**src/rtl/scan_sequencer_if.sv**
```systemverilog
// Beat and control bundle between the frame scan generator and the pixel pipeline.
interface scan_sequencer_if #(
    parameter int LAYER_DEPTH = 5,
    parameter int X_DEPTH     = 9,
    parameter int Y_DEPTH     = 9
);
    logic                   start;
    logic                   continuous;
    logic                   abort;
    logic [LAYER_DEPTH:0]   num_layers_cfg;
    logic                   skip_pixel;
    logic                   out_ready;
    logic                   out_valid;
    logic [LAYER_DEPTH-1:0] layer;
    logic [X_DEPTH-1:0]     x;
    logic [Y_DEPTH-1:0]     y;
    logic                   sof;
    logic                   eol;
    logic                   eof;
    logic                   last_layer;
    logic                   busy;
    logic                   frame_done;

    modport master (
        input  start, continuous, abort, num_layers_cfg, skip_pixel, out_ready,
        output out_valid, layer, x, y, sof, eol, eof, last_layer, busy, frame_done
    );

    modport slave (
        output start, continuous, abort, num_layers_cfg, skip_pixel, out_ready,
        input  out_valid, layer, x, y, sof, eol, eof, last_layer, busy, frame_done
    );
endinterface

```
**src/rtl/scan_sequencer.sv**
```systemverilog
// Frame scan generator: one (layer,x,y) beat per cycle, first beat one cycle after start.
// Counters and flags hold while out_ready is low; frame_done pulses the cycle after the last beat.
module scan_sequencer #(
    parameter int HOR_PIX     = 480,
    parameter int VER_PIX     = 272,
    parameter int NUM_LAYERS  = 32,
    parameter int X_DEPTH     = $clog2(HOR_PIX),
    parameter int Y_DEPTH     = $clog2(VER_PIX),
    parameter int LAYER_DEPTH = $clog2(NUM_LAYERS)
) (
    input  logic             clk,
    input  logic             rst,
    scan_sequencer_if.master seq_if
);
    typedef enum logic {S_IDLE = 1'b0, S_RUN = 1'b1} state_t;

    // Bounds held one bit wider so the compares cannot alias on power-of-two sizes.
    localparam logic [X_DEPTH:0]     X_LAST     = (X_DEPTH+1)'(HOR_PIX - 1);
    localparam logic [Y_DEPTH:0]     Y_LAST     = (Y_DEPTH+1)'(VER_PIX - 1);
    localparam logic [LAYER_DEPTH:0] LAYERS_MAX = (LAYER_DEPTH+1)'(NUM_LAYERS);

    state_t                 state_q, state_d;
    logic [LAYER_DEPTH-1:0] layer_q, layer_d;
    logic [X_DEPTH-1:0]     x_q, x_d;
    logic [Y_DEPTH-1:0]     y_q, y_d;
    logic [LAYER_DEPTH:0]   active_q, active_d;
    logic                   done_q, done_d;

    logic                   eol, eof, last_layer, accept, pixel_end;
    logic [LAYER_DEPTH:0]   cfg_clamped;

    assign eol        = ({1'b0, x_q} == X_LAST);
    assign eof        = eol && ({1'b0, y_q} == Y_LAST);
    assign last_layer = (({1'b0, layer_q} + (LAYER_DEPTH+1)'(1)) == active_q);
    assign accept     = (state_q == S_RUN) && seq_if.out_ready;
    assign pixel_end  = last_layer || seq_if.skip_pixel;

    assign cfg_clamped = ((seq_if.num_layers_cfg == '0) || (seq_if.num_layers_cfg > LAYERS_MAX))
                         ? LAYERS_MAX : seq_if.num_layers_cfg;

    always_ff @(posedge clk or negedge rst) begin
        if (!rst) begin
            state_q  <= S_IDLE;
            layer_q  <= '0;
            x_q      <= '0;
            y_q      <= '0;
            active_q <= LAYERS_MAX;
            done_q   <= 1'b0;
        end else begin
            state_q  <= state_d;
            layer_q  <= layer_d;
            x_q      <= x_d;
            y_q      <= y_d;
            active_q <= active_d;
            done_q   <= done_d;
        end
    end

    always_comb begin
        state_d  = state_q;
        layer_d  = layer_q;
        x_d      = x_q;
        y_d      = y_q;
        active_d = active_q;
        done_d   = 1'b0;

        if (seq_if.abort) begin
            state_d = S_IDLE;
            layer_d = '0;
            x_d     = '0;
            y_d     = '0;
        end else begin
            case (state_q)
                S_IDLE: begin
                    if (seq_if.start) begin
                        state_d  = S_RUN;
                        layer_d  = '0;
                        x_d      = '0;
                        y_d      = '0;
                        active_d = cfg_clamped;
                    end
                end
                S_RUN: begin
                    if (accept) begin
                        if (!pixel_end) begin
                            layer_d = layer_q + LAYER_DEPTH'(1);
                        end else if (!eol) begin
                            layer_d = '0;
                            x_d     = x_q + X_DEPTH'(1);
                        end else if (!eof) begin
                            layer_d = '0;
                            x_d     = '0;
                            y_d     = y_q + Y_DEPTH'(1);
                        end else begin
                            layer_d = '0;
                            x_d     = '0;
                            y_d     = '0;
                            done_d  = 1'b1;
                            if (seq_if.continuous) begin
                                active_d = cfg_clamped;
                            end else begin
                                state_d = S_IDLE;
                            end
                        end
                    end
                end
                default: state_d = S_IDLE;
            endcase
        end
    end

    assign seq_if.out_valid  = (state_q == S_RUN);
    assign seq_if.busy       = (state_q == S_RUN);
    assign seq_if.layer      = layer_q;
    assign seq_if.x          = x_q;
    assign seq_if.y          = y_q;
    assign seq_if.sof        = (layer_q == '0) && (x_q == '0) && (y_q == '0);
    assign seq_if.eol        = eol;
    assign seq_if.eof        = eof;
    assign seq_if.last_layer = last_layer;
    assign seq_if.frame_done = done_q;
endmodule
```
**src/flat_wrapper.sv**
```systemverilog
// flat-port wrapper written by rule: the top's interface ports become plain ports
module scan_sequencer_flat 
#(
    parameter int HOR_PIX     = 480,
    parameter int VER_PIX     = 272,
    parameter int NUM_LAYERS  = 32,
    parameter int X_DEPTH     = $clog2(HOR_PIX),
    parameter int Y_DEPTH     = $clog2(VER_PIX),
    parameter int LAYER_DEPTH = $clog2(NUM_LAYERS)
)
  (clk, rst, seq_if_start, seq_if_continuous, seq_if_abort, seq_if_num_layers_cfg, seq_if_skip_pixel, seq_if_out_ready, seq_if_out_valid, seq_if_layer, seq_if_x, seq_if_y, seq_if_sof, seq_if_eol, seq_if_eof, seq_if_last_layer, seq_if_busy, seq_if_frame_done);
  scan_sequencer_if #(.LAYER_DEPTH(LAYER_DEPTH), .X_DEPTH(X_DEPTH), .Y_DEPTH(Y_DEPTH)) seq_if_i ();
  input  logic clk;
  input  logic rst;
  input wire logic [$bits(seq_if_i.start)-1:0] seq_if_start;
  input wire logic [$bits(seq_if_i.continuous)-1:0] seq_if_continuous;
  input wire logic [$bits(seq_if_i.abort)-1:0] seq_if_abort;
  input wire logic [$bits(seq_if_i.num_layers_cfg)-1:0] seq_if_num_layers_cfg;
  input wire logic [$bits(seq_if_i.skip_pixel)-1:0] seq_if_skip_pixel;
  input wire logic [$bits(seq_if_i.out_ready)-1:0] seq_if_out_ready;
  output wire logic [$bits(seq_if_i.out_valid)-1:0] seq_if_out_valid;
  output wire logic [$bits(seq_if_i.layer)-1:0] seq_if_layer;
  output wire logic [$bits(seq_if_i.x)-1:0] seq_if_x;
  output wire logic [$bits(seq_if_i.y)-1:0] seq_if_y;
  output wire logic [$bits(seq_if_i.sof)-1:0] seq_if_sof;
  output wire logic [$bits(seq_if_i.eol)-1:0] seq_if_eol;
  output wire logic [$bits(seq_if_i.eof)-1:0] seq_if_eof;
  output wire logic [$bits(seq_if_i.last_layer)-1:0] seq_if_last_layer;
  output wire logic [$bits(seq_if_i.busy)-1:0] seq_if_busy;
  output wire logic [$bits(seq_if_i.frame_done)-1:0] seq_if_frame_done;
  assign seq_if_i.start = seq_if_start;
  assign seq_if_i.continuous = seq_if_continuous;
  assign seq_if_i.abort = seq_if_abort;
  assign seq_if_i.num_layers_cfg = seq_if_num_layers_cfg;
  assign seq_if_i.skip_pixel = seq_if_skip_pixel;
  assign seq_if_i.out_ready = seq_if_out_ready;
  assign seq_if_out_valid = seq_if_i.out_valid;
  assign seq_if_layer = seq_if_i.layer;
  assign seq_if_x = seq_if_i.x;
  assign seq_if_y = seq_if_i.y;
  assign seq_if_sof = seq_if_i.sof;
  assign seq_if_eol = seq_if_i.eol;
  assign seq_if_eof = seq_if_i.eof;
  assign seq_if_last_layer = seq_if_i.last_layer;
  assign seq_if_busy = seq_if_i.busy;
  assign seq_if_frame_done = seq_if_i.frame_done;
  scan_sequencer #(.HOR_PIX(HOR_PIX), .VER_PIX(VER_PIX), .NUM_LAYERS(NUM_LAYERS), .X_DEPTH(X_DEPTH), .Y_DEPTH(Y_DEPTH), .LAYER_DEPTH(LAYER_DEPTH)) u_core (.clk(clk), .rst(rst), .seq_if(seq_if_i));
endmodule
```
**config.mk**
```make
export PLATFORM = asap7
export DESIGN_NAME = scan_sequencer_flat
export DESIGN_NICKNAME = d
export VERILOG_FILES = /design/src/rtl/scan_sequencer_if.sv /design/src/rtl/scan_sequencer.sv /design/src/flat_wrapper.sv
export SDC_FILE = /design/constraint.sdc
export NUM_CORES = 1
export LEC_CHECK = 0
export BUFFER_PORTS_ARGS = -buffer_cell BUFx2_ASAP7_75t_R
export CORE_MARGIN = 2
export CORE_UTILIZATION = 38
export CORNER = WC
export DETAILED_ROUTE_END_ITERATION = 7
export GPL_TIMING_DRIVEN = 0
export SYNTH_ARGS = -nofsm -noshare
export SYNTH_HDL_FRONTEND = slang
export SYNTH_SLANG_ARGS = --single-unit
```
**constraint.sdc**
```tcl
# times in ps, capacitances in fF
create_clock -name clk -period 1620 [get_ports clk]
set_clock_uncertainty 15 [all_clocks]
set_input_delay 324 -clock clk [delete_from_list [all_inputs] [get_ports clk]]
set_output_delay 324 -clock clk [all_outputs]
set_load 1 [all_outputs]
```
=== Yosys cells after proc, flatten, opt, wreduce, memory -nomap -nowiden ===
Cells that the tools add are included.

* Output and inout port bits: 30
* Register bits: 31
* Input port bits: 13
* Logic and storage cells: 79

* Equal/unequal tests: 13
* Add/sub/neg operators: 4
* Mux-type cells: 39
* Bitwise logic cells: 2
* Reductions and logical operators: 14
* $lt $le $gt $ge: 1

{| class="wikitable"
|+ Operators with widths
! kind !! number
|-
| $mux 9 || 10
|-
| $mux 6 || 7
|-
| $pmux 9 s2 || 2
|-
| $mux 5 || 4
|-
| $add 9x1->9 const B || 2
|-
| $eq 9x9->1 const B || 2
|-
| $logic_not 9->1 || 2
|-
| $mux 1 || 13
|-
| $ne 2x2->1 const B || 6
|-
| $ne 3x3->1 const B || 4
|-
| $pmux 6 s2 || 1
|-
| $pmux 5 s2 || 1
|-
| $reduce_and 7->1 || 1
|-
| $add 5x1->6 const B || 1
|-
| $eq 6x6->1 || 1
|-
| $gt 6x6->1 const B || 1
|-
| $logic_not 6->1 || 1
|-
| $add 5x1->5 const B || 1
|-
| $logic_not 5->1 || 1
|-
| $logic_and 1x1->1 || 4
|-
| $reduce_and 4->1 || 1
|-
| $reduce_and 3->1 || 1
|-
| $logic_or 1x1->1 || 2
|-
| $not 1->1 || 2
|-
| 2 further kinds || 2
|}

=== Depth between registers and ports, before layout ===
Gate-level depths: netlist of the first run.

* Depth after elaboration: 9
* Depth in mapped cells: 9
* Depth with buffers taken out: 7

=== Worst setup path after synthesis of the first run ===
OpenSTA, ideal clock, no wires.

* Path kind: register to output
* Start point: register u_core.y_q[1], in the netlist u_core.seq_if.y[1]
* End point: output port seq_if_eof
* Required time: 1,281.0 ps
* Buffers on the path: 0
* Arrival: 345.3 ps
* Cell stages (with the launch flop): 5
* Setup slack: 935.7 ps
* Cell sequence: DFFASRHQNx1 > OR3x1 > OR2x2 > OR5x2 > INVx1

* Word-level cells in the longest chain between the ends: 2

{| class="wikitable"
|+ RTL lines
! element !! line !! source
|-
| start, declared || scan_sequencer.sv:25 || <nowiki>logic [Y_DEPTH-1:0] y_q, y_d;</nowiki>
|-
| start signal, assigned || scan_sequencer.sv:53 || <nowiki>y_q <= y_d;</nowiki>
|-
| $eq 9x9->1 || scan_sequencer.sv:33 || <nowiki>assign eof = eol && ({1'b0, y_q} == Y_LAST);</nowiki>
|-
| $logic_and 1x1->1 || scan_sequencer.sv:33 ||
|-
| end, declared || flat_wrapper.sv:27 || <nowiki>output wire logic [$bits(seq_if_i.eof)-1:0] seq_if_eof;</nowiki>
|}

No other way between the ends.

=== Worst setup path after layout of the first run ===
Ends and elaborated chain as after synthesis.

==> results of run 1 <==
worst max-delay path: stages, from the launching register on:
cell	delay (ps)
DFFASRHQNx1	135
OR3x1	81
OR2x2	52
OR5x2	91
INVx1	17
BUFx2	29
state kept, by name (all words and copies together) (netlist names):
signal and flops:
u_core.seq_if.x 9, u_core.seq_if.frame_done 1, u_core.seq_if.layer 5, u_core.seq_if.y 9, u_core.active_q 6, u_core.seq_if.busy 1
per-stage QoR:
stage / cells / hold slack, ps
after floorplan: 266 / 71.0
after global placement: 372 / 74.0
after detailed placement: 372 / 75.9
after CTS: 380 / 74.8
after global routing: 380 / 77.2
final: 380 / 73.2
routing by layer:
layer  vias up  GRT usage [%]
M7           -              0
M6           0              0
M5           0           1.31
M4          20           2.39
M3         101           9.19
M2        1247           11.1
M1         927              -
power breakdown:
group / internal, mW / switching, mW / total (mW)
Clock: 0.00631 / 0.00653 / 0.0129
Combinational: 0.0148 / 0.0132 / 0.0283
Sequential: 0.0158 / 0.00334 / 0.0192
worst max path at each step:
| stage | endpoint | from | depth (start not counted) |
|---|---|---|---|
| finish | seq_if_eof | u_core.seq_if.y[1] | 5 |
| global route | seq_if_eof | u_core.seq_if.y[1] | 5 |
| CTS | seq_if_eof | u_core.seq_if.y[1] | 5 |
| detailed placement | seq_if_eof | u_core.seq_if.y[1] | 5 |
| global placement | seq_if_eof | u_core.seq_if.y[1] | 5 |
| floorplan | seq_if_eof | u_core.seq_if.y[1] | 4 |
cells by family (layout without fill, tap and decap cells):
| logic type | after synthesis | count (layout) | synth area share [%] |
|---|---|---|---|
| compound gates | 58 | 58 | 20.9 |
| xor+xnor | 8 | 8 | 4.12 |
| buf+inv | 49 | 99 | 9.45 |
| other cells | 1 | 31 | 0.140 |
| flops | 31 | 31 | 37.7 |
| simple gates | 89 | 89 | 27.7 |
layout by cell type (no fill, tap or decap), drive strengths merged, types with 2 or more instances in the layout:
master,n
BUF,59
OR2,10
AND2,8
OAI22,5
OA21,10
INV,40
AO21,17
OR5,5
OR3,19
OR4,2
AOI21,10
DFFASRHQN,31
OAI21,10
AND4,6
AND3,12
OA211,3
NAND2,9
AND5,3
NOR2,13
XNOR2,7
TIEHI,31
area by class of cell:
class / count / area (um2)
Buffer: 10 / 1.20
Clock buffer: 7 / 0.744
Clock inverter: 1 / 0.0729
Fill cell: 437 / 39.2
Inverter: 39 / 1.75
Multi-Input combinational cell: 155 / 16.4
Sequential cell: 31 / 11.8
Tap cell: 64 / 1.87
Tie cell: 31 / 1.36
Timing Repair Buffer: 42 / 3.06
==> results_dict.tcl, run 1 <==
set metrics [dict create \
    ys_async_sr_fraction_pct 100 \
    status "completed" \
    slew_viol_final 0 \
    ys.flop_type "DFFASRHQNx1" \
    grt_pass1_vias 2114 \
    drt_wl_total_um 667 \
    ctsLongestPathBuffers 2 \
    cp.required_ps 1281 \
    postCtsSetupRepairBufs 0 \
    post-dp-hpwl_um 519 \
    final_util_pct 49.3 \
    yosysMostFrequentCell "INVx1" \
    timing.fmax_mhz 1220 \
    grt_pass1_wl_um 1070 \
    final_layout_size_suffix_gt1_share_pct 36.1 \
    synthTopCellsByArea "DFFASRHQNx1 38%, INVx1 5.1%, OR3x1 5.1%" \
    dieArea_um2 170 \
    worst_setup_path_start_kind "flip-flop" \
    via_per_inst 6.04 \
    first_iter_violations 90 \
    worst_pin_slew_ps 220 \
    powerDensity_mw_per_mm2 1580 \
    routedWlPerCell_um 1.76 \
    synthDominantCellAreaShare_pct 37.7 \
    drv_cap 0 \
    netlist_instances 236 \
    syn_area_um2 31.2 \
    final_area_um2 38.2 \
    avgSynthCellArea_um2 0.132 \
    worstHoldEndpoint "u_core.active_q[5]" \
    arrival_ps 482 \
    clk_latency_ps 80 \
    io_buffers 42 \
    clk_pin_slew_ps 55 \
    grt_setup_unrepaired "no" \
    dieHeight_um 13.1 \
    gp_congestion 0.558 \
    vias 2295 \
    worstSetupPathType "reg -> out" \
    crit_path_end_kind "output pin" \
    cts_tree "done" \
    worst_slack_ps 799 \
    cts_buffers 5 \
    first_pass_iters 3 \
    reg2reg_to "u_core.seq_if.x[7]" \
    holdBufCountCts 0 \
    placed_area_um2 37.4 \
    ant_nets 0 \
    crit_path_max_fanout 6 \
    core_um2 77.4 \
    yosys_warnings 1 \
    rrSetupSlack_ps 1042 \
    drt-m2-wl_um 273 \
    fin_crit_sh_pct 50.7 \
    diodes 0 \
    clock-sinks 31 \
    pre_cts_ws_ps 889 \
    worstRegToRegCells 9 \
    yosysSeqAreaShare_pct 37.7 \
    synth_area_leader_cell "DFFASRHQNx1" \
    layout.nets 328 \
    power_leakage_nw 437 \
    cts_resized 0 \
    synthDistinctLibCells 41 \
    die_w_um 13.1 \
    slew_headroom_pct 31.4 \
    power.total_mw 0.0604 \
    grt_overflow 0 \
    num_io_pins 43 \
    worstHoldStart "u_core.active_q[5]" \
    drc 0 \
    area_growth_pct 22.7 \
    hold_viol 0 \
    synth-seq-cells 31 \
    hold_path.class "reg -> reg" \
    rows 32 \
    yosys-top-cells-count "36 x INVx1, 31 x DFFASRHQNx1, 18 x OR3x1" \
    wl_m3_um 313 \
    timing.rr.start "u_core.seq_if.layer[1]" \
    finalSetupViolCount 0 \
    start_util_pct 40.2 \
    route.top_layer_used "M5" \
    fin_crit_ps 821 \
    grt_max_degree 32 \
    cts_root_buf "BUFx2" \
    htreeDepth 2 \
    whs_path_depth 1 \
    ir_worst_vdd_uv 332 \
    route.m4.wl_um 65 \
    grt_usage_pct 4.91 \
    finalSetupTns_ps 0 \
]
Note: power is estimated with default switching activity, not from simulation.
==> inputs of run 2 (changes only) <==
Settings changed: ABC_AREA set to 1.
Clock period 1620 ps to 818 ps, I/O delays scaled along.
==> run 2 against run 1 <==
Via count increased by 11%. Non-clock buffer count increased by 5. Core utilization decreased by 1.5 points. Sequential share of layout area decreased by 4.2 points. Synthesized cell count increased by 17%.
==> results_dict.tcl, run 2 <==
set metrics [dict create \
    finalSetupViolCount 0 \
    path_cells "NOR2x1, AND2x2, NAND2x1, NOR2x2, AND4x1, BUFx2, AND2x2, BUFx2" \
    cts_resized 0 \
    hold_path.class "reg -> reg" \
    worst_slack_ps 138 \
    yosysSeqAreaShare_pct 31.7 \
    rows 35 \
    dp_cells 418 \
    route.top_layer_used "M5" \
    drt-m2-wl_um 283 \
    drc 0 \
    crit_path_end_kind "output pin" \
    arrival_ps 502 \
    finalSetupTns_ps 0 \
    wl_m3_um 357 \
    layout_commonest_cell "BUFx2" \
    die_w_um 13.9 \
    status "completed" \
    clock-sinks 31 \
    vias 2538 \
    ctsLongestPathBuffers 2 \
    yosys-top-cells-count "42 x INVx1, 32 x OAI21x1, 31 x DFFASRHQNx1" \
    pre_cts_ws_ps 228 \
    grt_pass1_wl_um 1180 \
    layout_common_cells "56 x BUFx2, 42 x INVx1, 32 x OAI21x1" \
    worst_setup_path_start_kind "flip-flop" \
    holdWs_ps 73.7 \
    worst_pin_slew_ps 220 \
    netlist_instances 276 \
    ys.flop_type "DFFASRHQNx1" \
    cts_tree "done" \
    synthDominantCellAreaShare_pct 31.7 \
    route.m4.wl_um 54 \
    holdBufCountCts 0 \
    yosys_warnings 1 \
    nFillCells 534 \
    routedWlPerCell_um 1.71 \
    drv_cap 0 \
    final_layout_size_suffix_gt1_share_pct 33.5 \
    slew_viol_final 0 \
    cts_root_buf "BUFx2" \
    cp.required_ps 639 \
    cts_buffers 5 \
    avgSynthCellArea_um2 0.134 \
    fin_crit_sh_pct 83.2 \
    grt_overflow 0 \
    slew_headroom_pct 31.4 \
    area_growth_pct 19.3 \
    synthDistinctLibCells 28 \
    num_io_pins 43 \
    grt_usage_pct 4.67 \
    fin_crit_ps 680 \
    ys_async_sr_fraction_pct 100 \
    io_buffers 42 \
    layout.nets 368 \
    hold_viol 0 \
    grt_max_degree 32 \
    yosysMostFrequentCell "INVx1" \
    htreeDepth 2 \
    worstSetupPathType "reg -> out" \
    syn_area_um2 37.0 \
    clk_pin_slew_ps 46 \
    slowest_delay_ps 131 \
    diodes 0 \
    power.total_mw 0.0933 \
    crit_path_max_fanout 6 \
    clk_latency_ps 76 \
    synth-seq-cells 31 \
    grt_pass1_vias 2429 \
    post-dp-hpwl_um 580 \
    via_per_inst 5.97 \
    grt_setup_unrepaired "no" \
    ir_worst_vdd_uv 679 \
    drt_wl_total_um 725 \
    crit_slowest_cell "DFFASRHQNx1" \
    finalNonFillerCells 425 \
    synth_area_leader_cell "DFFASRHQNx1" \
    timing.fmax_mhz 1470 \
    first_pass_iters 3 \
    power_leakage_nw 498 \
    powerDensity_mw_per_mm2 2110 \
    gp_congestion 0.545 \
    rrSetupSlack_ps 235 \
    postCtsSetupRepairBufs 0 \
    dieHeight_um 13.9 \
    ant_nets 0 \
    core_um2 92.4 \
    first_iter_violations 31 \
    start_util_pct 40.1 \
    synthTopCellsByArea "DFFASRHQNx1 32%, OAI21x1 10%, NAND2x1 5.9%" \
    dieArea_um2 192 \
]
-- run 2: cell count changes in the layout (fill, tap and decap cells not counted), moves of 7 or more --
| cell | before | now |
|---|---|---|
| OAI21x1 | 10 | 32 |
| OR2x2 | 9 | 0 |
| XOR2x2 | 1 | 13 |
| NAND2x1 | 7 | 25 |
| NAND2x2 | 2 | 15 |
| OR3x1 | 18 | 0 |
| NOR2x1 | 13 | 21 |
| OA21x2 | 10 | 2 |
| BUFx2 | 49 | 56 |
-- run 2: through the flow --
| stage | area [um2] | util (%) |
|---|---|---|
| floorplan | 38.3 | - |
| global placement | 43.4 | 47.0 |
| global route | 44.2 | 47.8 |
| finish | 44.2 | 47.8 |
| CTS | 44.2 | 47.8 |
| detailed placement | 43.4 | 47.0 |
-- run 2: worst max-delay path: cells and delay by family (launching register included) --
kind | cells | cell delay, ps
and+or+nand+nor | 6 | 233
DFF | 1 | 131
buffers and inverters | 2 | 61
-- run 2: worst paths after layout --
check | startpoint | to | cells after the start
worst max-delay path | u_core.seq_if.x[0] | seq_if_eof | 8
worst min register to register | u_core.seq_if.x[3] | u_core.seq_if.x[3] | 1
worst max register to register | u_core.seq_if.layer[0] | u_core.seq_if.y[4] | 11
max in group asynchronous | rst | u_core.active_q[5] | 1
min in group asynchronous | rst | u_core.active_q[1] | 1
worst min-delay path | u_core.seq_if.x[3] | u_core.seq_if.x[3] | 1
-- run 2: cells by family after synthesis --
family / after synthesis / synth area share [%]
simple gates: 110 / 34.2
flops: 31 / 31.7
compound gates: 54 / 16.4
xor+xnor: 16 / 7.01
other cells: 1 / 0.118
buf+inv: 64 / 10.5
-- run 2: report_power, final --
group          switching (mW)  internal (mW)
Clock                  0.0121         0.0121
Sequential            0.00401         0.0264
Combinational          0.0218         0.0164
Total                  0.0379         0.0549
-- run 2: layer usage --
layer  vias to the layer above  global-route usage (%)
M7                           -                       0
M6                           0                       0
M5                           0                    1.58
M4                          34                    1.73
M3                         115                    9.45
M2                        1400                    10.0
M1                         989                       -
-- run 2: layout make-up --
| cell class | instances | area, um2 | area share (%) |
|---|---|---|---|
| multi-input combinational | 180 | 21.3 | 48.3 |
| sequential | 31 | 11.8 | 26.6 |
| timing repair buffer | 42 | 3.06 | 6.93 |
| inverter | 49 | 2.25 | 5.08 |
| tap | 70 | 2.04 | 4.62 |
| buffer | 15 | 1.65 | 3.73 |
| tie | 31 | 1.36 | 3.07 |
| clock buffer | 7 | 0.744 | 1.68 |
==> inputs of run 3 (changes only) <==
Clock period 818 ps to 638 ps, I/O delays scaled along.
==> run 3 against run 2 <==
Global-route usage about the same. Flip-flop and latch count unchanged. Routed wire length up 0.69%. Combinational power up 31%. First-iteration DRC count up 13%. Cell count up 1.4%. Critical path type unchanged. Critical endpoint unchanged. Largest power group unchanged.
==> results_dict.tcl, run 3 (synthesis results as in run 2) <==
set metrics [dict create \
    num_io_pins 43 \
    critical_path.startpoint "u_core.seq_if.x[2]" \
    path_cells "INVx2, AND2x2, NAND2x1, NOR2x2, AND4x1, BUFx2, AND2x2, BUFx2" \
    ctsLongestPathBuffers 2 \
    regArea_um2 11.8 \
    finalNonFillerCells 431 \
    slowest_delay_ps 119 \
    cts_root_buf "BUFx2" \
    via_per_inst 5.92 \
    status "completed" \
    clk_latency_ps 76 \
    grt_max_degree 32 \
    timing.rr.start "u_core.seq_if.layer[1]" \
    slew_headroom_pct 30.4 \
    crit_path_end_kind "output pin" \
    ir_worst_vdd_uv 871 \
    gp_congestion 0.545 \
    dieHeight_um 13.9 \
    cts_tree "done" \
    drv_cap 0 \
    power.total_mw 0.120 \
    post-dp-hpwl_um 580 \
    fin_crit_sh_pct 95.4 \
    core_um2 92.4 \
    vias 2552 \
    first_iter_violations 35 \
    fin_crit_ps 609 \
    first_pass_iters 2 \
    worst_setup_path_start_kind "flip-flop" \
    drc 0 \
    grt_pass1_wl_um 1180 \
    grt_pass1_vias 2437 \
    setup.worst_path.end "seq_if_eof" \
    htreeDepth 2 \
    multiInputGateArea_um2 21.3 \
    drt_wl_total_um 730 \
    crit_slowest_cell "DFFASRHQNx1" \
    worst_pin_slew_ps 223 \
    wl_m3_um 360 \
    layout.nets 374 \
    finalSetupTns_ps 0 \
    route.m4.wl_um 53 \
    grt_overflow 0 \
    power_leakage_nw 508 \
    area_growth_pct 20.5 \
    hold_viol 0 \
    layout_common_cells "62 x BUFx2, 42 x INVx1, 32 x OAI21x1" \
    arrival_ps 466 \
    hold_path.class "in -> reg" \
    clk_pin_slew_ps 47 \
    rows 35 \
    routedWlPerCell_um 1.69 \
    layout_commonest_cell "BUFx2" \
    ant_nets 0 \
    slew_viol_final 0 \
    clock-sinks 31 \
    start_util_pct 40.1 \
    grt_usage_pct 4.68 \
    crit_path_max_fanout 6 \
    die_w_um 13.9 \
    io_buffers 42 \
    cp.required_ps 495 \
    worstRegToRegCells 12 \
    reg2reg_to "u_core.seq_if.y[4]" \
    holdWs_ps 53.7 \
    dieArea_um2 192 \
    cts_buffers 5 \
    nFillCells 538 \
    timing.fmax_mhz 1640 \
    cts_resized 0 \
    powerDensity_mw_per_mm2 2700 \
    diodes 0 \
    finalSetupViolCount 0 \
    drt-m2-wl_um 286 \
    final_layout_size_suffix_gt1_share_pct 34.6 \
    rrSetupSlack_ps 62 \
    worstSetupPathType "reg -> out" \
    holdBufCountCts 0 \
    dp_cells 418 \
    grt_setup_unrepaired "no" \
]
run 3: changes by cell type in the layout (fill, tap and decap cells not counted), sizes merged:
| cell | change |
|---|---|
| BUF | +6 |
run 3: power by group:
part           switching (mW)  total, mW  internal, mW
Combinational          0.0289     0.0508        0.0215
Clock                  0.0157     0.0312        0.0155
Sequential            0.00446     0.0384        0.0339
Total                  0.0490      0.120        0.0708
run 3: what timing repair did:
item,in CTS,in global routing
pin swaps,0,1
setup buffers,3,3
cloned,0,0
endpoints found under the setup margin,2,1
run 3: metal layers:
layer  share of wire (%)  vias up  global-route usage [%]
M7                     0        -                       0
M6                     0        0                       0
M5                   4.0        0                    1.58
M4                   7.3       34                    1.73
M3                    49      119                    9.45
M2                    39     1398                    10.1
M1                     -     1001                       -
run 3: how the worst min path moves through the flow:
stage / startpoint / endpoint / depth (start not counted)
6_report: seq_if_out_ready / u_core.seq_if.frame_done / 2
5_1_grt: seq_if_out_ready / u_core.seq_if.frame_done / 2
4_1_cts: seq_if_out_ready / u_core.seq_if.frame_done / 2
3_5_place_dp: u_core.seq_if.x[3] / u_core.seq_if.x[3] / 1
3_3_place_gp: u_core.seq_if.x[3] / u_core.seq_if.x[3] / 1
2_1_floorplan: u_core.seq_if.x[3] / u_core.seq_if.x[3] / 1
run 3: final cells by class:
class                           instances  share of cell area, %
Multi-Input combinational cell        180                   47.8
Sequential cell                        31                   26.3
Timing Repair Buffer                   48                   7.84
Inverter                               49                   5.03
Tap cell                               70                   4.58
Buffer                                 15                   3.69
Tie cell                               31                   3.04
Clock buffer                            7                   1.67
run 3: worst max-delay path, delay by kind of cell (launching register included):
kind	cells	cell delay, ps
AND/OR/NAND/NOR	5	184
buffers and inverters	3	86
flip-flops	1	119
run 3: through the flow:
step	instance area (um2)	util [%]	worst slack, ps
after floorplan	38.3	-	110
after global placement	43.4	47.0	66.8
after detailed placement	43.4	47.0	62.5
after CTS	44.4	48.1	12.9
after global routing	44.6	48.3	2.13
final	44.6	48.3	29.2
